The PDK used here is ASAP7 with modified .lib files: the timing, capacitance and power values were changed, while the .lef, .gds and wire RC files are unchanged. All results below are for the modified .lib, and differ from what the original PDK gives.

`src/rtl/uart_pkg.sv`:
```
`default_nettype none
// ============================================================================
//  Module      : uart_pkg
//  Description : Shared byte width and scheduler state type for the UART
//                transmit arbiter.
//  Revision    : 1.0 - initial release
// ============================================================================
package uart_pkg;

    localparam int UART_BYTE_W = 8;

    typedef enum logic [1:0] {
        IDLE      = 2'd0,
        START     = 2'd1,
        WAIT_ACK  = 2'd2,
        WAIT_DONE = 2'd3
    } sched_state_t;

endpackage
`default_nettype wire

```
`src/rtl/byte_fifo.sv`:
```
`default_nettype none
// ============================================================================
//  Module      : byte_fifo
//  Description : Circular byte FIFO with registered empty/full flags and a
//                sticky overflow flag for pushes that arrive while full.
//  Revision    : 1.0 - initial release
// ============================================================================
module byte_fifo
    import uart_pkg::*;
#(
    parameter int DEPTH = 16
) (
    input  logic                   clock,
    input  logic                   reset,
    input  logic                   push,
    input  logic [UART_BYTE_W-1:0] push_data,
    input  logic                   pop,
    output logic [UART_BYTE_W-1:0] pop_data,
    output logic                   empty,
    output logic                   full,
    output logic                   overflow
);

    localparam int c_PTR_W = $clog2(DEPTH);
    localparam int c_CNT_W = c_PTR_W + 1;

    logic [UART_BYTE_W-1:0] r_mem [DEPTH];
    logic [c_PTR_W-1:0]     r_wr_ptr;
    logic [c_PTR_W-1:0]     r_rd_ptr;
    logic [c_CNT_W-1:0]     r_count;
    logic                   r_empty;
    logic                   r_full;
    logic                   r_overflow;

    logic                   w_do_push;
    logic                   w_do_pop;
    logic [c_CNT_W-1:0]     w_count_next;

    // A push is judged against the full flag before any same-cycle pop.
    assign w_do_push    = push && !r_full;
    assign w_do_pop     = pop && !r_empty;
    assign w_count_next = r_count + {{(c_CNT_W-1){1'b0}}, w_do_push}
                                  - {{(c_CNT_W-1){1'b0}}, w_do_pop};

    always_ff @(posedge clock) begin
        if (w_do_push) begin
            r_mem[r_wr_ptr] <= push_data;
        end
    end

    always_ff @(posedge clock) begin
        if (reset) begin
            r_wr_ptr   <= '0;
            r_rd_ptr   <= '0;
            r_count    <= '0;
            r_empty    <= 1'b1;
            r_full     <= 1'b0;
            r_overflow <= 1'b0;
        end else begin
            if (w_do_push) begin
                r_wr_ptr <= r_wr_ptr + 1'b1;
            end
            if (w_do_pop) begin
                r_rd_ptr <= r_rd_ptr + 1'b1;
            end
            r_count <= w_count_next;
            r_empty <= (w_count_next == '0);
            r_full  <= (w_count_next == c_CNT_W'(DEPTH));
            if (push && r_full) begin
                r_overflow <= 1'b1;
            end
        end
    end

    assign pop_data = r_mem[r_rd_ptr];
    assign empty    = r_empty;
    assign full     = r_full;
    assign overflow = r_overflow;

endmodule
`default_nettype wire

```
`src/rtl/uart_tx_arbiter.sv`:
```
`default_nettype none
// ============================================================================
//  Module      : uart_tx_arbiter
//  Description : Round-robin sharing of one UartTx between two byte producers,
//                each buffered by a private byte FIFO.
//  Revision    : 1.0 - initial release
// ============================================================================
module uart_tx_arbiter
    import uart_pkg::*;
#(
    parameter int DEPTH = 16
) (
    input  logic                   clock,
    input  logic                   reset,
    input  logic                   req0_start,
    input  logic [UART_BYTE_W-1:0] req0_data,
    output logic                   req0_full,
    output logic                   req0_overflow,
    input  logic                   req1_start,
    input  logic [UART_BYTE_W-1:0] req1_data,
    output logic                   req1_full,
    output logic                   req1_overflow,
    output logic                   tx_start,
    output logic [UART_BYTE_W-1:0] sdata,
    input  logic                   tx_busy
);

    sched_state_t           r_state;
    logic                   r_last_grant;
    logic                   r_tx_start;
    logic [UART_BYTE_W-1:0] r_sdata;

    logic                   w_empty0;
    logic                   w_empty1;
    logic [UART_BYTE_W-1:0] w_head0;
    logic [UART_BYTE_W-1:0] w_head1;
    logic                   w_any;
    logic                   w_grant;
    logic                   w_pop0;
    logic                   w_pop1;

    byte_fifo #(.DEPTH(DEPTH)) u_fifo0 (
        .clock     (clock),
        .reset     (reset),
        .push      (req0_start),
        .push_data (req0_data),
        .pop       (w_pop0),
        .pop_data  (w_head0),
        .empty     (w_empty0),
        .full      (req0_full),
        .overflow  (req0_overflow)
    );

    byte_fifo #(.DEPTH(DEPTH)) u_fifo1 (
        .clock     (clock),
        .reset     (reset),
        .push      (req1_start),
        .push_data (req1_data),
        .pop       (w_pop1),
        .pop_data  (w_head1),
        .empty     (w_empty1),
        .full      (req1_full),
        .overflow  (req1_overflow)
    );

    // Under contention the requester not served last wins; otherwise the
    // only non-empty FIFO is taken.
    always_comb begin
        w_any   = !w_empty0 || !w_empty1;
        w_grant = (!w_empty0 && !w_empty1) ? ~r_last_grant : w_empty0;
        w_pop0  = (r_state == IDLE) && w_any && !w_grant;
        w_pop1  = (r_state == IDLE) && w_any && w_grant;
    end

    always_ff @(posedge clock) begin
        if (reset) begin
            r_state      <= IDLE;
            r_last_grant <= 1'b1;
            r_tx_start   <= 1'b0;
            r_sdata      <= '0;
        end else begin
            case (r_state)
                IDLE: begin
                    if (w_any) begin
                        r_sdata      <= w_grant ? w_head1 : w_head0;
                        r_last_grant <= w_grant;
                        r_tx_start   <= 1'b1;
                        r_state      <= START;
                    end
                end
                START: begin
                    r_tx_start <= 1'b0;
                    r_state    <= WAIT_ACK;
                end
                WAIT_ACK: begin
                    if (tx_busy) begin
                        r_state <= WAIT_DONE;
                    end
                end
                WAIT_DONE: begin
                    if (!tx_busy) begin
                        r_state <= IDLE;
                    end
                end
                default: begin
                    r_tx_start <= 1'b0;
                    r_state    <= IDLE;
                end
            endcase
        end
    end

    assign tx_start = r_tx_start;
    assign sdata    = r_sdata;

endmodule
`default_nettype wire
```
`config.mk`:
```
export PLATFORM = asap7
export DESIGN_NAME = uart_tx_arbiter
export DESIGN_NICKNAME = d
export VERILOG_FILES = /design/src/rtl/uart_pkg.sv /design/src/rtl/byte_fifo.sv /design/src/rtl/uart_tx_arbiter.sv
export SDC_FILE = /design/constraint.sdc
export NUM_CORES = 1
export LEC_CHECK = 0
export BUFFER_PORTS_ARGS = -buffer_cell BUFx2_ASAP7_75t_R
export CAP_MARGIN = 20
export CORE_ASPECT_RATIO = 0.8
export CORE_MARGIN = 1
export CORE_UTILIZATION = 57
export CORNER = TC
export DETAILED_ROUTE_END_ITERATION = 12
export GPL_TIMING_DRIVEN = 1
export PLACE_DENSITY = 0.83
export SYNTH_ARGS = -nofsm -noshare
export SYNTH_HDL_FRONTEND = slang
export SYNTH_SLANG_ARGS = --single-unit
export TC_NLDM_LIB_FILES = /design/modified/asap7sc7p5t_AO_RVT_TT_nldm_211120.lib /design/modified/asap7sc7p5t_INVBUF_RVT_TT_nldm_220122.lib /design/modified/asap7sc7p5t_OA_RVT_TT_nldm_211120.lib /design/modified/asap7sc7p5t_SIMPLE_RVT_TT_nldm_211120.lib /design/modified/asap7sc7p5t_SEQ_RVT_TT_nldm_220123.lib
```
`constraint.sdc`:
```
# times in ps, capacitances in fF
create_clock -name clock -period 470 [get_ports clock]
set_clock_uncertainty 10 [all_clocks]
set_input_delay 94 -clock clock [delete_from_list [all_inputs] [get_ports clock]]
set_output_delay 94 -clock clock [all_outputs]
set_load 5 [all_outputs]
```
`asap7_excerpts/config.mk`:
```
# From asap7/config.mk (excerpt)
# The design's config.mk overrides what is set with ?=.
export DONT_USE_CELLS          = *x1p*_ASAP7* *xp*_ASAP7*
export DONT_USE_CELLS          += SDF* ICG*
export IO_PLACER_H             ?= M4
export IO_PLACER_V             ?= M5
export MIN_ROUTING_LAYER       ?= M2
export MIN_CLK_ROUTING_LAYER   ?= M4
export MAX_ROUTING_LAYER       ?= M7
```
`asap7_excerpts/tech.lef`:
```
# From asap7/lef/asap7_tech_1x_201209.lef (excerpt)
LAYER M1
  TYPE ROUTING ;
  DIRECTION VERTICAL ;
  PITCH 0.036 ;
  WIDTH 0.018 ;
END M1
LAYER M2
  TYPE ROUTING ;
  DIRECTION HORIZONTAL ;
  WIDTH 0.018 ;
  PITCH 0.045 0.036 ;
END M2
LAYER M3
  TYPE ROUTING ;
  DIRECTION VERTICAL ;
  PITCH 0.036 ;
  WIDTH 0.018 ;
END M3
LAYER M4
  TYPE ROUTING ;
  DIRECTION HORIZONTAL ;
  PITCH 0.048 ;
  WIDTH 0.024 ;
END M4
LAYER M5
  TYPE ROUTING ;
  DIRECTION VERTICAL ;
  PITCH 0.048 ;
  WIDTH 0.024 ;
END M5
LAYER M6
  TYPE ROUTING ;
  DIRECTION HORIZONTAL ;
  PITCH 0.064 ;
  WIDTH 0.032 ;
END M6
LAYER M7
  TYPE ROUTING ;
  DIRECTION VERTICAL ;
  PITCH 0.064 ;
  WIDTH 0.032 ;
  TYPE ROUTING ;
  DIRECTION VERTICAL ;
END M7
# From asap7/lef/asap7sc7p5t_28_R_1x_220121a.lef (excerpt)
SITE asap7sc7p5t
  CLASS CORE ;
  SIZE 0.054 BY 0.270 ;
END asap7sc7p5t
```
`asap7_excerpts/setRC.tcl`:
```
# From asap7/setRC.tcl (excerpt)
# Resistance in kohm and capacitance in fF, per um of wire. Final timing uses extracted values instead.
set_layer_rc -layer M2 -resistance 4.62311E-02 -capacitance 1.84542E-01
set_layer_rc -layer M3 -resistance 3.63251E-02 -capacitance 1.53955E-01
set_layer_rc -layer M4 -resistance 2.03083E-02 -capacitance 1.89434E-01
set_layer_rc -layer M5 -resistance 1.93005E-02 -capacitance 1.71593E-01
set_layer_rc -layer M6 -resistance 1.18619E-02 -capacitance 1.76146E-01
set_layer_rc -layer M7 -resistance 1.25311E-02 -capacitance 1.47030E-01
set_wire_rc -signal -resistance 3.23151E-02 -capacitance 1.73323E-01
set_wire_rc -clock -resistance 5.13971E-02 -capacitance 1.44549E-01
```
`asap7_excerpts/modified/cells.lib`:
```
/* modified .lib: these are not the original PDK's values */
/* Excerpt of the modified library that the flow read. Cells: for some kinds of gate, the type with
   the most instances after synthesis of run 1. Some cells of the worst setup path after synthesis
   of run 1 are included. Delay tables are given for some arcs of that path, cut to the rows and
   columns near its slews and loads. Of an arc's conditions, only those that set its delay on the
   path are kept. Further tables are examples, with their first few index points only. Units and
   nominal conditions, the same in each file, are given once. Other cells, attributes and tables are
   omitted. */
/* /design/modified/asap7sc7p5t_AO_RVT_TT_nldm_211120.lib (modified) */
library (asap7sc7p5t_AO_RVT_TT_nldm_211120) {
  delay_model : table_lookup;
  capacitive_load_unit (1,ff);
  leakage_power_unit : "1pW";
  time_unit : "1ps";
  voltage_unit : "1V";
  input_threshold_pct_fall : 50;
  input_threshold_pct_rise : 50;
  nom_voltage : 0.7;
  output_threshold_pct_fall : 50;
  output_threshold_pct_rise : 50;
  slew_lower_threshold_pct_fall : 10;
  slew_lower_threshold_pct_rise : 10;
  slew_upper_threshold_pct_fall : 90;
  slew_upper_threshold_pct_rise : 90;
  lu_table_template (delay_template_7x7_x1) {
    variable_1 : input_net_transition;
    variable_2 : total_output_net_capacitance;
  }
  cell (AO21x1_ASAP7_75t_R) {
    area : 0.08748;
    leakage_power () {
      value : 100.706;
    }
    pin (Y) {
      direction : output;
      function : "(A1 * A2) + (B)";
      timing () {
        related_pin : "A1";
        timing_sense : positive_unate;
        timing_type : combinational;
        cell_rise (delay_template_7x7_x1) {
          index_1 ("5, 10, 20");
          index_2 ("0.72, 1.44");
          values ( \
            "22.8868, 27.3788", \
            "24.4075, 28.8974", \
            "27.201, 31.6956" \
          );
        }
      }
    }
    pin (A1) {
      direction : input;
      capacitance : 0.656109;
    }
    pin (A2) {
      direction : input;
      capacitance : 0.672624;
    }
    pin (B) {
      direction : input;
      capacitance : 0.67347;
    }
  }
}
/* /design/modified/asap7sc7p5t_INVBUF_RVT_TT_nldm_220122.lib (modified) */
library (asap7sc7p5t_INVBUF_RVT_TT_nldm_211120) {
  lu_table_template (delay_template_7x7_x1) {
    variable_1 : input_net_transition;
    variable_2 : total_output_net_capacitance;
  }
  cell (BUFx2_ASAP7_75t_R) {
    area : 0.0729;
    leakage_power () {
      value : 96.8625;
    }
    pin (Y) {
      direction : output;
      function : "A";
      timing () {
        related_pin : "A";
        timing_sense : positive_unate;
        timing_type : combinational;
        cell_rise (delay_template_7x7_x1) {
          index_1 ("5, 10, 20");
          index_2 ("1.44, 2.88");
          values ( \
            "22.6236, 27.053", \
            "24.9984, 29.3348", \
            "29.3142, 33.6798" \
          );
        }
      }
    }
    pin (A) {
      direction : input;
      capacitance : 0.571679;
    }
  }
  cell (INVx1_ASAP7_75t_R) {
    area : 0.04374;
    leakage_power () {
      value : 22.5099;
    }
    pin (Y) {
      direction : output;
      function : "!A";
      timing () {
        related_pin : "A";
        timing_sense : negative_unate;
        timing_type : combinational;
        cell_rise (delay_template_7x7_x1) {
          index_1 ("40, 80, 160");
          index_2 ("1.44, 2.88, 5.76");
          values ( \
            "25.8732, 35.2951, 49.9524", \
            "35.1541, 48.4259, 67.8995", \
            "47.8809, 66.3263, 93.4635" \
          );
        }
      }
    }
    pin (A) {
      direction : input;
      capacitance : 0.805906;
    }
  }
}
/* /design/modified/asap7sc7p5t_OA_RVT_TT_nldm_211120.lib (modified) */
library (asap7sc7p5t_OA_RVT_TT_nldm_211120) {
  lu_table_template (delay_template_7x7_x1) {
    variable_1 : input_net_transition;
    variable_2 : total_output_net_capacitance;
  }
  power_lut_template (power_template_7x7_x1) {
    variable_1 : input_transition_time;
    variable_2 : total_output_net_capacitance;
  }
  cell (OA21x2_ASAP7_75t_R) {
    area : 0.10206;
    leakage_power () {
      value : 69.3506;
    }
    pin (Y) {
      direction : output;
      function : "(A1 * B) + (A2 * B)";
      timing () {
        related_pin : "B";
        timing_sense : positive_unate;
        timing_type : combinational;
        when : "(A1 * !A2)";
        cell_rise (delay_template_7x7_x1) {
          index_1 ("10, 20");
          index_2 ("1.44, 2.88");
          values ( \
            "26.1557, 30.3463", \
            "28.7649, 32.9489" \
          );
        }
      }
      internal_power () {
        related_pin : "B";
        when : "(!A1 * A2)";
        rise_power (power_template_7x7_x1) {
          index_1 ("5, 10, 20");
          index_2 ("1.44, 2.88");
          values ( \
            "0.159618, 0.167331", \
            "0.156215, 0.163696", \
            "0.152369, 0.155833" \
          );
        }
      }
    }
    pin (A1) {
      direction : input;
      capacitance : 0.560231;
    }
    pin (A2) {
      direction : input;
      capacitance : 0.59074;
    }
    pin (B) {
      direction : input;
      capacitance : 0.578381;
    }
  }
}
/* /design/modified/asap7sc7p5t_SIMPLE_RVT_TT_nldm_211120.lib (modified) */
library (asap7sc7p5t_SIMPLE_RVT_TT_nldm_211120) {
  lu_table_template (delay_template_7x7_x1) {
    variable_1 : input_net_transition;
    variable_2 : total_output_net_capacitance;
  }
  power_lut_template (power_template_7x7_x1) {
    variable_1 : input_transition_time;
    variable_2 : total_output_net_capacitance;
  }
  cell (AND2x2_ASAP7_75t_R) {
    area : 0.08748;
    leakage_power () {
      value : 85.378;
    }
    pin (Y) {
      direction : output;
      function : "(A * B)";
      timing () {
        related_pin : "A";
        timing_sense : positive_unate;
        timing_type : combinational;
        cell_rise (delay_template_7x7_x1) {
          index_1 ("10, 20, 40, 80");
          index_2 ("1.44, 2.88");
          values ( \
            "30.8502, 36.189", \
            "34.3002, 39.6298", \
            "39.9727, 45.3915", \
            "48.1223, 53.7731" \
          );
        }
      }
    }
    pin (A) {
      direction : input;
      capacitance : 0.531659;
    }
    pin (B) {
      direction : input;
      capacitance : 0.578954;
    }
  }
  cell (FAx1_ASAP7_75t_R) {
    area : 0.20412;
    leakage_power () {
      value : 112.46;
    }
    pin (CON) {
      direction : output;
      function : "(!A * !B) + (!A * !CI) + (!B * !CI)";
      timing () {
        related_pin : "B";
        timing_sense : negative_unate;
        timing_type : combinational;
        when : "(A * !CI)";
        cell_fall (delay_template_7x7_x1) {
          index_1 ("40, 80");
          index_2 ("0.72, 1.44, 2.88");
          values ( \
            "27.4498, 32.6044, 41.6139", \
            "35.7316, 42.6505, 54.2859" \
          );
        }
      }
    }
    pin (SN) {
      direction : output;
      function : "(A * B * !CI) + (A * !B * CI) + (!A * B * CI) + (!A * !B * !CI)";
    }
    pin (A) {
      direction : input;
      capacitance : 2.08273;
    }
    pin (B) {
      direction : input;
      capacitance : 2.27625;
    }
    pin (CI) {
      direction : input;
      capacitance : 1.70368;
    }
  }
  cell (NAND2x1_ASAP7_75t_R) {
    area : 0.08748;
    leakage_power () {
      value : 45.6178;
    }
    pin (Y) {
      direction : output;
      function : "(!A) + (!B)";
      timing () {
        related_pin : "B";
        timing_sense : negative_unate;
        timing_type : combinational;
        cell_rise (delay_template_7x7_x1) {
          index_1 ("10, 20, 40, 80");
          index_2 ("0.72, 1.44, 2.88");
          values ( \
            "18.4948, 23.9669, 34.657", \
            "24.2213, 30.5394, 41.2257", \
            "32.3521, 40.9724, 54.3929", \
            "43.9579, 55.8676, 74.0485" \
          );
        }
      }
      internal_power () {
        related_pin : "B";
        rise_power (power_template_7x7_x1) {
          index_1 ("5, 10");
          index_2 ("0.72, 1.44");
          values ( \
            "0.20359, 0.211688", \
            "0.19558, 0.201926" \
          );
        }
      }
    }
    pin (A) {
      direction : input;
      capacitance : 0.950576;
    }
    pin (B) {
      direction : input;
      capacitance : 0.950718;
    }
  }
  cell (NOR2x1_ASAP7_75t_R) {
    area : 0.08748;
    leakage_power () {
      value : 59.9058;
    }
    pin (Y) {
      direction : output;
      function : "(!A * !B)";
      timing () {
        related_pin : "B";
        timing_sense : negative_unate;
        timing_type : combinational;
        cell_rise (delay_template_7x7_x1) {
          index_1 ("5, 10, 20");
          index_2 ("0.72, 1.44");
          values ( \
            "12.8231, 17.4141", \
            "15.153, 19.8579", \
            "19.1535, 24.6873" \
          );
        }
      }
    }
    pin (A) {
      direction : input;
      capacitance : 1.12152;
    }
    pin (B) {
      direction : input;
      capacitance : 1.13924;
    }
  }
  cell (OR3x1_ASAP7_75t_R) {
    area : 0.08748;
    leakage_power () {
      value : 51.369;
    }
    pin (Y) {
      direction : output;
      function : "(A) + (B) + (C)";
    }
    pin (A) {
      direction : input;
      capacitance : 0.792622;
    }
    pin (B) {
      direction : input;
      capacitance : 0.741103;
    }
    pin (C) {
      direction : input;
      capacitance : 0.741486;
    }
  }
  cell (OR4x1_ASAP7_75t_R) {
    area : 0.10206;
    pin (Y) {
      direction : output;
      function : "(A) + (B) + (C) + (D)";
      timing () {
        related_pin : "D";
        timing_sense : positive_unate;
        timing_type : combinational;
        cell_rise (delay_template_7x7_x1) {
          index_1 ("10, 20, 40");
          index_2 ("0.72, 1.44");
          values ( \
            "19.8808, 23.6704", \
            "23.773, 27.538", \
            "29.5386, 33.3301" \
          );
        }
      }
    }
    pin (A) {
      direction : input;
      capacitance : 0.798875;
    }
    pin (B) {
      direction : input;
      capacitance : 0.739486;
    }
    pin (C) {
      direction : input;
      capacitance : 0.734021;
    }
    pin (D) {
      direction : input;
      capacitance : 0.760091;
    }
  }
  cell (XNOR2x2_ASAP7_75t_R) {
    area : 0.16038;
    leakage_power () {
      value : 115.903;
    }
    pin (Y) {
      direction : output;
      function : "(A * B) + (!A * !B)";
      timing () {
        related_pin : "B";
        timing_sense : negative_unate;
        timing_type : combinational;
        when : "!A";
        cell_fall (delay_template_7x7_x1) {
          index_1 ("5, 10, 20, 40, 80");
          index_2 ("1.44, 2.88");
          values ( \
            "33.7882, 37.406", \
            "35.257, 38.8413", \
            "37.8558, 41.4642", \
            "41.7402, 45.3438", \
            "47.3132, 50.8908" \
          );
        }
      }
    }
    pin (A) {
      direction : input;
      capacitance : 1.23527;
    }
    pin (B) {
      direction : input;
      capacitance : 1.19424;
    }
  }
}
/* /design/modified/asap7sc7p5t_SEQ_RVT_TT_nldm_220123.lib (modified) */
library (asap7sc7p5t_SEQ_RVT_TT_nldm_220123) {
  lu_table_template (delay_template_7x7) {
    variable_1 : input_net_transition;
    variable_2 : total_output_net_capacitance;
  }
  power_lut_template (passive_power_template_7x1) {
    variable_1 : input_transition_time;
  }
  cell (DFFHQNx1_ASAP7_75t_R) {
    area : 0.2916;
    leakage_power () {
      value : 114.868;
    }
    pin (QN) {
      direction : output;
      function : "IQN";
      timing () {
        related_pin : "CLK";
        timing_sense : non_unate;
        timing_type : rising_edge;
        cell_fall (delay_template_7x7) {
          index_1 ("5, 10");
          index_2 ("1.44, 2.88, 5.76, 11.52");
          values ( \
            "80.5003, 93.7224, 113.48, 146.284", \
            "83.2627, 96.4861, 116.245, 149.041" \
          );
        }
      }
    }
    pin (CLK) {
      direction : input;
      capacitance : 0.536452;
      internal_power () {
        when : "(!D * !QN)";
        fall_power (passive_power_template_7x1) {
          index_1 ("5, 10, 20");
          values ( \
            "0.522192, 0.519069, 0.5137" \
          );
        }
      }
    }
    pin (D) {
      direction : input;
      capacitance : 0.631469;
    }
    ff (IQN,IQNN) {
      clocked_on : "CLK";
      next_state : "!D";
    }
  }
}
```
Results with the modified .lib:
The excerpt's cells in the synthesized netlist of run 1
{"cell_type": "DFFHQNx1", "count": 308, "area_um2": 89.813}
{"cell_type": "NAND2x1", "count": 307, "area_um2": 26.856}
{"cell_type": "OA21x2", "count": 193, "area_um2": 19.698}
{"cell_type": "AO21x1", "count": 149, "area_um2": 13.035}
{"cell_type": "NOR2x1", "count": 112, "area_um2": 9.798}
{"cell_type": "INVx1", "count": 96, "area_um2": 4.199}
{"cell_type": "BUFx2", "count": 56, "area_um2": 4.082}
{"cell_type": "AND2x2", "count": 42, "area_um2": 3.674}
{"cell_type": "OR3x1", "count": 36, "area_um2": 3.149}
{"cell_type": "XNOR2x2", "count": 14, "area_um2": 2.245}
{"cell_type": "OR4x1", "count": 3, "area_um2": 0.306}
{"cell_type": "FAx1", "count": 2, "area_um2": 0.408}
{"cell_type": "other types (30)", "count": 280, "area_um2": 32.951}
{"cell_type": "total", "count": 1598, "area_um2": 210.214}

Worst setup path after synthesis of run 1, arc by arc
Ideal clock, no wire load.
{"block": "synth_path_start", "kind": "register to register", "launch_clock_arrival_ps": 0.0}
{"cell_type": "DFFHQNx1", "arc": "CLK -> QN", "edges": "rise -> fall", "input_slew_ps": 0.0, "fanout": 5, "load_cap_fF": 3.83, "arc_delay_ps": 97.5, "t_out_ps": 97.5}
{"cell_type": "NAND2x1", "arc": "B -> Y", "edges": "fall -> rise", "input_slew_ps": 65.1, "fanout": 3, "load_cap_fF": 2.53, "arc_delay_ps": 62.8, "t_out_ps": 160.2}
{"cell_type": "AND2x2", "arc": "A -> Y", "edges": "rise -> rise", "input_slew_ps": 71.2, "fanout": 4, "load_cap_fF": 2.58, "arc_delay_ps": 50.8, "t_out_ps": 211.0}
{"cell_type": "XNOR2x2", "arc": "B -> Y", "edges": "rise -> fall", "input_slew_ps": 26.5, "fanout": 2, "load_cap_fF": 2.01, "arc_delay_ps": 40.6, "t_out_ps": 251.6}
{"cell_type": "NAND2x1", "arc": "B -> Y", "edges": "fall -> rise", "input_slew_ps": 14.6, "fanout": 1, "load_cap_fF": 2.28, "arc_delay_ps": 33.2, "t_out_ps": 284.8}
{"cell_type": "FAx1", "arc": "B -> CON", "edges": "rise -> fall", "input_slew_ps": 49.6, "fanout": 2, "load_cap_fF": 1.87, "arc_delay_ps": 37.9, "t_out_ps": 322.7}
{"cell_type": "INVx1", "arc": "A -> Y", "edges": "fall -> rise", "input_slew_ps": 44.7, "fanout": 2, "load_cap_fF": 1.69, "arc_delay_ps": 28.7, "t_out_ps": 351.4}
{"cell_type": "OR4x1", "arc": "D -> Y", "edges": "rise -> rise", "input_slew_ps": 33.1, "fanout": 1, "load_cap_fF": 0.58, "arc_delay_ps": 26.8, "t_out_ps": 378.2}
{"cell_type": "OA21x2", "arc": "B -> Y", "edges": "rise -> rise", "input_slew_ps": 12.4, "fanout": 1, "load_cap_fF": 1.19, "arc_delay_ps": 26.1, "t_out_ps": 404.2}
{"cell_type": "XNOR2x2", "arc": "B -> Y", "edges": "rise -> fall", "input_slew_ps": 14.5, "fanout": 2, "load_cap_fF": 1.78, "arc_delay_ps": 37.3, "t_out_ps": 441.5}
{"cell_type": "NOR2x1", "arc": "B -> Y", "edges": "fall -> rise", "input_slew_ps": 13.3, "fanout": 2, "load_cap_fF": 1.16, "arc_delay_ps": 19.5, "t_out_ps": 461.1}
{"cell_type": "AND2x2", "arc": "A -> Y", "edges": "rise -> rise", "input_slew_ps": 24.8, "fanout": 1, "load_cap_fF": 0.63, "arc_delay_ps": 32.7, "t_out_ps": 493.7}
{"block": "synth_path_end", "arrival_ps": 493.7, "required_ps": 427.4, "slack_ps": -66.4}

Results with the modified .lib:
==> results.py, run 1 <==
metrics = {
    "placement": {
        "place.gp.congestion": 0.594,
        "dp.cells": 1715,
        "place_hpwl_um": 2730,
        "placed_area_um2": 213,
        "numPortBuffers": 33,
    },
    "layout": {
        "drive_gt1_share_pct": 33.3,
        "syn2layout_area_growth_pct": 5.26,
        "instances_no_fill": 1749,
        "stdcell_area_um2": 221,
        "fin_util_pct": 60.7,
        "nets": 1636,
        "fillers": 1722,
        "antenna_cells": 0,
    },
    "timing": {
        "hold_ws_ps": 6.93,
        "tightest_slew_ps": 145,
        "finalMaxSlewViolations": 0,
        "rsz0062_at_grt": "yes",
        "post-route-period-util_pct": 111,
        "hold_viol": 0,
        "finalWorstSetupSlack_ps": -50.7,
        "max_slew_margin_pct": 54.8,
        "fmax_mhz": 1920,
        "min_period_ps": 521,
        "setup_violations": 8,
    },
    "route": {
        "first_iter_violations": 360,
        "num_vias": 13800,
        "vias_per_cell": 7.89,
        "drt_wl_total_um": 3950,
        "ant_nets": 0,
        "wl_per_cell_um": 2.26,
        "drtPass1Iterations": 4,
        "drc": 0,
    },
    "clock_network": {
        "cts_tree": "done",
        "postCtsHoldBufs": 0,
        "clkLatencyLatePin_ps": 120,
        "cts.path.max_buffers": 3,
        "cts_root_buf": "BUFx8",
        "htreeDepth": 1,
        "clk_pin_slew_ps": 24,
        "cts.sinks": 308,
        "cts-buffers-inserted": 17,
    },
    "critical_path": {
        "r2r_start": "r_state[1]",
        "crit_path_frequent_cell": "XNOR2x2",
        "crit_slowest_cell": "DFFHQNx1",
        "r2r_cells": 10,
        "crit_path_max_incr_delay_ps": 102,
        "crit_arrival_ps": 610,
        "regToRegSetupSlack_ps": -51,
        "critPathLaunchType": "flip-flop",
        "critPathCaptureType": "flip-flop",
        "crit_required_ps": 559,
        "crit_family": "simple AND/OR/NAND/NOR gates",
        "critical_path_class": "flip-flop to flip-flop",
        "path_max_fanout": 3,
        "r2r_end": "u_fifo0.full",
        "critPathBufInv": 1,
        "worstSetupStartpoint": "r_state[1]",
        "worstPathCellList": "AND3x4, AND2x4, XNOR2x2, NAND2x2, FAx1, BUFx3, XNOR2x2, XNOR2x2, AND4x1, AND2x2",
    },
    "global_routing": {
        "grt_pass1_wl_um": 6210,
        "m2_usage_pct": 27.9,
        "global_route.usage.m4_pct": 1.47,
        "grt_pass1_vias": 12300,
        "gr-usage-all-layers_pct": 10.4,
        "grt_max_degree": 41,
        "overflow": 0,
        "grt_use_m3_pct": 19.9,
        "grt-busiest-layer": "M2",
    },
    "synth": {
        "synthArstFlopShare_pct": 0,
        "ys_warn_count": 1,
        "synth_common_cells": "DFFHQNx1 (308), NAND2x1 (307), OA21x2 (193)",
        "synthCells": 1598,
        "synth_fp_nets": 1621,
        "syn-cell-area_um2": 210,
        "seq_area_frac_synth_pct": 42.7,
        "yosysTopAreaCellShare_pct": 42.7,
        "avgSynthCellArea_um2": 0.132,
        "ys.flop_type": "DFFHQNx1",
        "ys_types": 42,
        "synthMostInstantiatedCell": "DFFHQNx1",
        "ys_seq_elements": 308,
        "yosys-top-cells-area": "DFFHQNx1 (43%), NAND2x1 (13%), OA21x2 (9.4%), AO21x1 (6.2%), NOR2x1 (4.7%)",
        "synth_area_leader_cell": "DFFHQNx1",
    },
    "floorplan": {
        "start_util_pct": 57.6,
        "core_um2": 365,
        "io_pins": 34,
        "rows": 63,
        "die_y_um": 19.2,
        "die_x_um": 23.5,
        "die_area_um2": 450,
    },
    "power_and_ir_drop": {
        "vdd_drop_max_mv": 5.08,
        "p_sw_uw": 900,
        "power_frac_comb_pct": 37.5,
        "p_clk_share_pct": 21.4,
        "p_leak_uw": 0.121,
        "p_per_area_nw_per_um2": 11800,
        "seqPwrFrac_pct": 41.1,
        "switching_share_pct": 34.6,
        "power.internal_uw": 1700,
    },
    "status": {
        "status": "finished, violations left",
        "failed_checks": "setup timing",
    },
    "hold_path": {
        "worstHoldStart": "tx_busy",
        "hold_path_end": "r_state[0]",
        "hold_path_depth": 3,
        "hp-class": "input port to flip-flop",
    },
    "flow_run": {
        "drv_cap": 0,
    },
}
[sequential cells by signal (all words and copies together) (netlist names), named ones only]
register and flops:
u_fifo0.empty 1, u_fifo1.overflow 1, u_fifo1.r_wr_ptr 4, u_fifo0.overflow 1
u_fifo0.r_wr_ptr 4, r_state 2, u_fifo0.r_count 5, u_fifo1.r_mem 128
u_fifo1.r_rd_ptr 4, u_fifo1.r_count 5, tx_start 1, u_fifo0.r_mem 128
r_last_grant 1, u_fifo0.r_rd_ptr 4, u_fifo1.empty 1, u_fifo1.full 1
sdata 8, u_fifo0.full 1
[power by group through the flow]
stage | combinational, uW | sequential (uW) | clock [uW]
after floorplan | 826 | 1090 | 0
after global placement | 935 | 1100 | 0
after detailed placement | 947 | 1100 | 0
after CTS | 963 | 1070 | 559
after global routing | 1020 | 1080 | 579
final | 977 | 1070 | 557
[worst max path at each step]
stage,endpoint,slack [ps],cells after the start
after global placement,u_fifo1.full,-41,11
final,u_fifo0.full,-51,10
after CTS,u_fifo0.full,-50,11
after detailed placement,u_fifo1.full,-52,11
after floorplan,u_fifo0.full,-63,11
after global routing,u_fifo0.full,-58,10
[layer usage]
metal | up-vias | share of wire (%) | wire, um
M1 | 5351 | - | -
M4 | 52 | 11 | 429
M5 | 0 | 1.5 | 60
M3 | 794 | 46 | 1800
M2 | 7600 | 42 | 1660
M7 | - | 0 | 0
M6 | 0 | 0 | 0
[worst min-delay path: cells and delay by family]
kind / cells / cell delay [ps]
simple gates: 1 / 24
buf+inv: 1 / 22
compound gates: 1 / 17
[cell usage in the layout, fill, tap and decap left out, types with 3 or more instances in the layout]
cell type / Yosys / final
XOR2x2: 4 / 4
INVx1: 96 / 96
DFFHQNx1: 308 / 304
BUFx6f: 17 / 22
NAND2x1: 307 / 305
OR4x1: 3 / 3
AND3x4: 4 / 4
AND2x2: 42 / 40
AND2x4: 5 / 7
AOI21x1: 17 / 17
AND4x1: 16 / 16
AO21x1: 149 / 149
AO221x1: 8 / 8
XNOR2x2: 14 / 14
OR5x1: 4 / 4
INVx3: 3 / 4
AND3x1: 21 / 21
OA211x2: 66 / 66
BUFx16f: 0 / 14
OR3x1: 36 / 36
AO33x2: 22 / 22
NAND2x2: 6 / 8
NOR2x2: 1 / 4
BUFx3: 36 / 60
BUFx2: 56 / 34
OR2x2: 14 / 14
BUFx8: 1 / 3
BUFx4f: 7 / 5
OA21x2: 193 / 193
OAI21x1: 11 / 11
INVx2: 3 / 3
NOR2x1: 112 / 109
[metrics by stage]
step	setup TNS, ps	total power, uW	setup slack [ps]
CTS	-205	2590	-50.3
global route	-310	2670	-58.1
finish	-224	2600	-50.7
floorplan	-211	1910	-63.3
global placement	-110	2030	-40.6
detailed placement	-248	2050	-52.0
[cell type report]
type / count / area (um2) / area share [%]
clock inverters: 4 / 0.612 / 0.277
repair buffers: 116 / 11.1 / 5.00
clock buffers: 25 / 6.55 / 2.96
multi-input cells: 1067 / 105 / 47.4
inverters: 103 / 4.68 / 2.12
well taps: 126 / 3.67 / 1.66
flip-flops and latches: 308 / 89.9 / 40.6
[cell families (layout without fill, tap and decap cells)]
group,Yosys count,in the layout,share of synthesized area [%]
xor+xnor,18,18,1.37
fa+ha+maj,2,2,0.194
simple gates,576,576,24.9
compound gates,471,471,23.2
buf+inv,223,248,7.62
flops,308,308,42.7
[timing repair]
item                                    4_1_cts  5_1_grt
cloned                                        0        0
resized for setup                             3        4
pin swaps                                     6        3
setup buffers                                 4        2
endpoints found under the setup margin       10       11
No activity file was read; power rests on OpenSTA's default activity.
==> run 2, diff against run 1 <==
- CAP_MARGIN: 20 -> default
- CELL_PAD_IN_SITES_DETAIL_PLACEMENT: default -> 0
- CELL_PAD_IN_SITES_GLOBAL_PLACEMENT: default -> 1
- CORE_UTILIZATION: 57 -> 46
- PLACE_DENSITY: 0.83 -> 0.82
Results with the modified .lib:
==> run 2 against run 1 <==
- the run still ends with setup timing unresolved
- count of clock-buffer cells in the layout rose by 2
- total power rose by 0.26%
- cell count rose by 0.86%
- clock power rose by 3%
- utilization fell by 12 points
==> results.py, run 2 (synthesis gave the netlist of run 1 again) <==
metrics = {
    "clock_network": {
        "cts_tree": "done",
        "cts.path.max_buffers": 3,
        "cts_root_buf": "BUFx8",
        "clk_pin_slew_ps": 26,
        "cts-buffers-inserted": 18,
        "htreeDepth": 1,
        "cts.sinks": 308,
        "clkLatencyLatePin_ps": 124,
    },
    "floorplan": {
        "start_util_pct": 46.6,
        "die_area_um2": 547,
        "io_pins": 34,
        "die_x_um": 25.9,
        "die_y_um": 21.1,
        "rows": 70,
        "core_um2": 451,
    },
    "layout": {
        "drive_gt1_share_pct": 33.3,
        "antenna_cells": 0,
        "final_common_cell": "NAND2x1",
        "final_cell_mix": "NAND2x1 (305), DFFHQNx1 (304), OA21x2 (193)",
        "instances_no_fill": 1764,
        "stdcell_area_um2": 221,
        "nets": 1635,
        "syn2layout_area_growth_pct": 5.35,
    },
    "placement": {
        "dp.cells": 1726,
        "placed_area_um2": 213,
        "numPortBuffers": 33,
        "place.gp.congestion": 0.572,
        "pre_cts_slack_ps": -49.3,
        "place_hpwl_um": 2830,
    },
    "global_routing": {
        "gr-usage-all-layers_pct": 8.90,
        "grt_pass1_vias": 12100,
        "grt_max_degree": 46,
        "grt_pass1_wl_um": 6380,
        "overflow": 0,
    },
    "route": {
        "ant_nets": 0,
        "wl_per_cell_um": 2.34,
        "first_iter_violations": 285,
        "vias_per_cell": 7.78,
        "num_vias": 13700,
        "drtPass1Iterations": 4,
        "drt_wl_total_um": 4130,
        "drc": 0,
    },
    "timing": {
        "fmax_mhz": 1970,
        "setup_violations": 6,
        "hold_viol": 0,
        "max_slew_margin_pct": 52.2,
        "tightest_slew_ps": 153,
        "post-route-period-util_pct": 108,
        "rsz0062_at_grt": "yes",
        "min_period_ps": 508,
        "hold_ws_ps": 14.6,
        "finalWorstSetupSlack_ps": -37.5,
        "finalMaxSlewViolations": 0,
    },
    "hold_path": {
        "hold_path_depth": 2,
        "hp-class": "input port to flip-flop",
    },
    "critical_path": {
        "path_max_fanout": 3,
        "crit_required_ps": 563,
        "crit_arrival_ps": 600,
        "critPathCaptureType": "flip-flop",
        "critical_path_class": "flip-flop to flip-flop",
        "r2r_cells": 10,
        "critPathLaunchType": "flip-flop",
    },
    "status": {
        "status": "finished, violations left",
        "failed_checks": "setup timing",
    },
    "power_and_ir_drop": {
        "vdd_drop_max_mv": 4.05,
        "p_leak_uw": 0.120,
        "p_per_area_nw_per_um2": 11800,
    },
    "flow_run": {
        "drv_cap": 0,
    },
}
## run 2: cell types whose count changed in the layout (fill, tap and decap cells not counted), moves of 2 or more
cell	previous run	this run
BUFx6f	22	18
INVx3	4	6
BUFx16f	14	16
BUFx3	60	62
BUFx4f	5	7
## run 2: worst max-delay path, stage by stage, from the launching register on
cell      delay [ps]
DFFHQNx1         100
AND3x4            64
AND2x4            33
XNOR2x2           34
NAND2x2           20
FAx1              35
BUFx3             37
XNOR2x2           36
XNOR2x2           30
AND4x1            51
AND2x2            38
## run 2: final cells by class
class                           count  area (um2)
Tap cell                          140        4.08
Inverter                          103        4.68
Sequential cell                   308        89.9
Clock buffer                       27        6.91
Clock inverter                      5       0.627
Multi-Input combinational cell   1067         105
Timing Repair Buffer              114        10.5
Fill cell                        2198         230
## run 2: per-stage QoR
step           setup TNS [ps]  total power (uW)  util (%)
3_3_place_gp             -111              2050      47.2
2_1_floorplan            -211              1910         -
4_1_cts                  -135              2610      49.0
5_1_grt                  -210              2690      49.1
3_5_place_dp             -152              2050      47.2
6_report                 -109              2610      49.1
## run 2: power breakdown
| group | switching (uW) | leakage (uW) | total (uW) | internal (uW) |
|---|---|---|---|---|
| registers | 125 | 0.0338 | 1070 | 945 |
| logic | 474 | 0.0786 | 968 | 495 |
| clock network | 302 | 0.00771 | 574 | 271 |
## run 2: layer usage
layer | global-route usage [%] | wire length [um] | vias up
M1 | - | - | 5351
M2 | 24.4 | 1930 | 7691
M3 | 16.2 | 1810 | 629
M4 | 1.85 | 336 | 58
M5 | 1.02 | 60 | 0
M6 | 0 | 0 | 0
M7 | 0 | 0 | -
## run 2: what timing repair did
action                                  in CTS  in global routing
endpoints found under the setup margin       6                  9
gates cloned                                 0                  0
setup buffers                                4                  1
resized for setup                            1                  3
hold endpoints to repair                     1                  0
hold buffers                                 1                  0
pin swaps                                    7                  6
## run 2: worst paths after layout
path | slack (ps) | end | start
min reg2reg | 96 | u_fifo0.r_mem[5][7] | u_fifo0.r_mem[5][7]
max | -38 | u_fifo0.full | r_state[0]
min | 15 | u_fifo0.r_mem[7][4] | req0_data[4]
max reg2reg | -38 | u_fifo0.full | r_state[0]
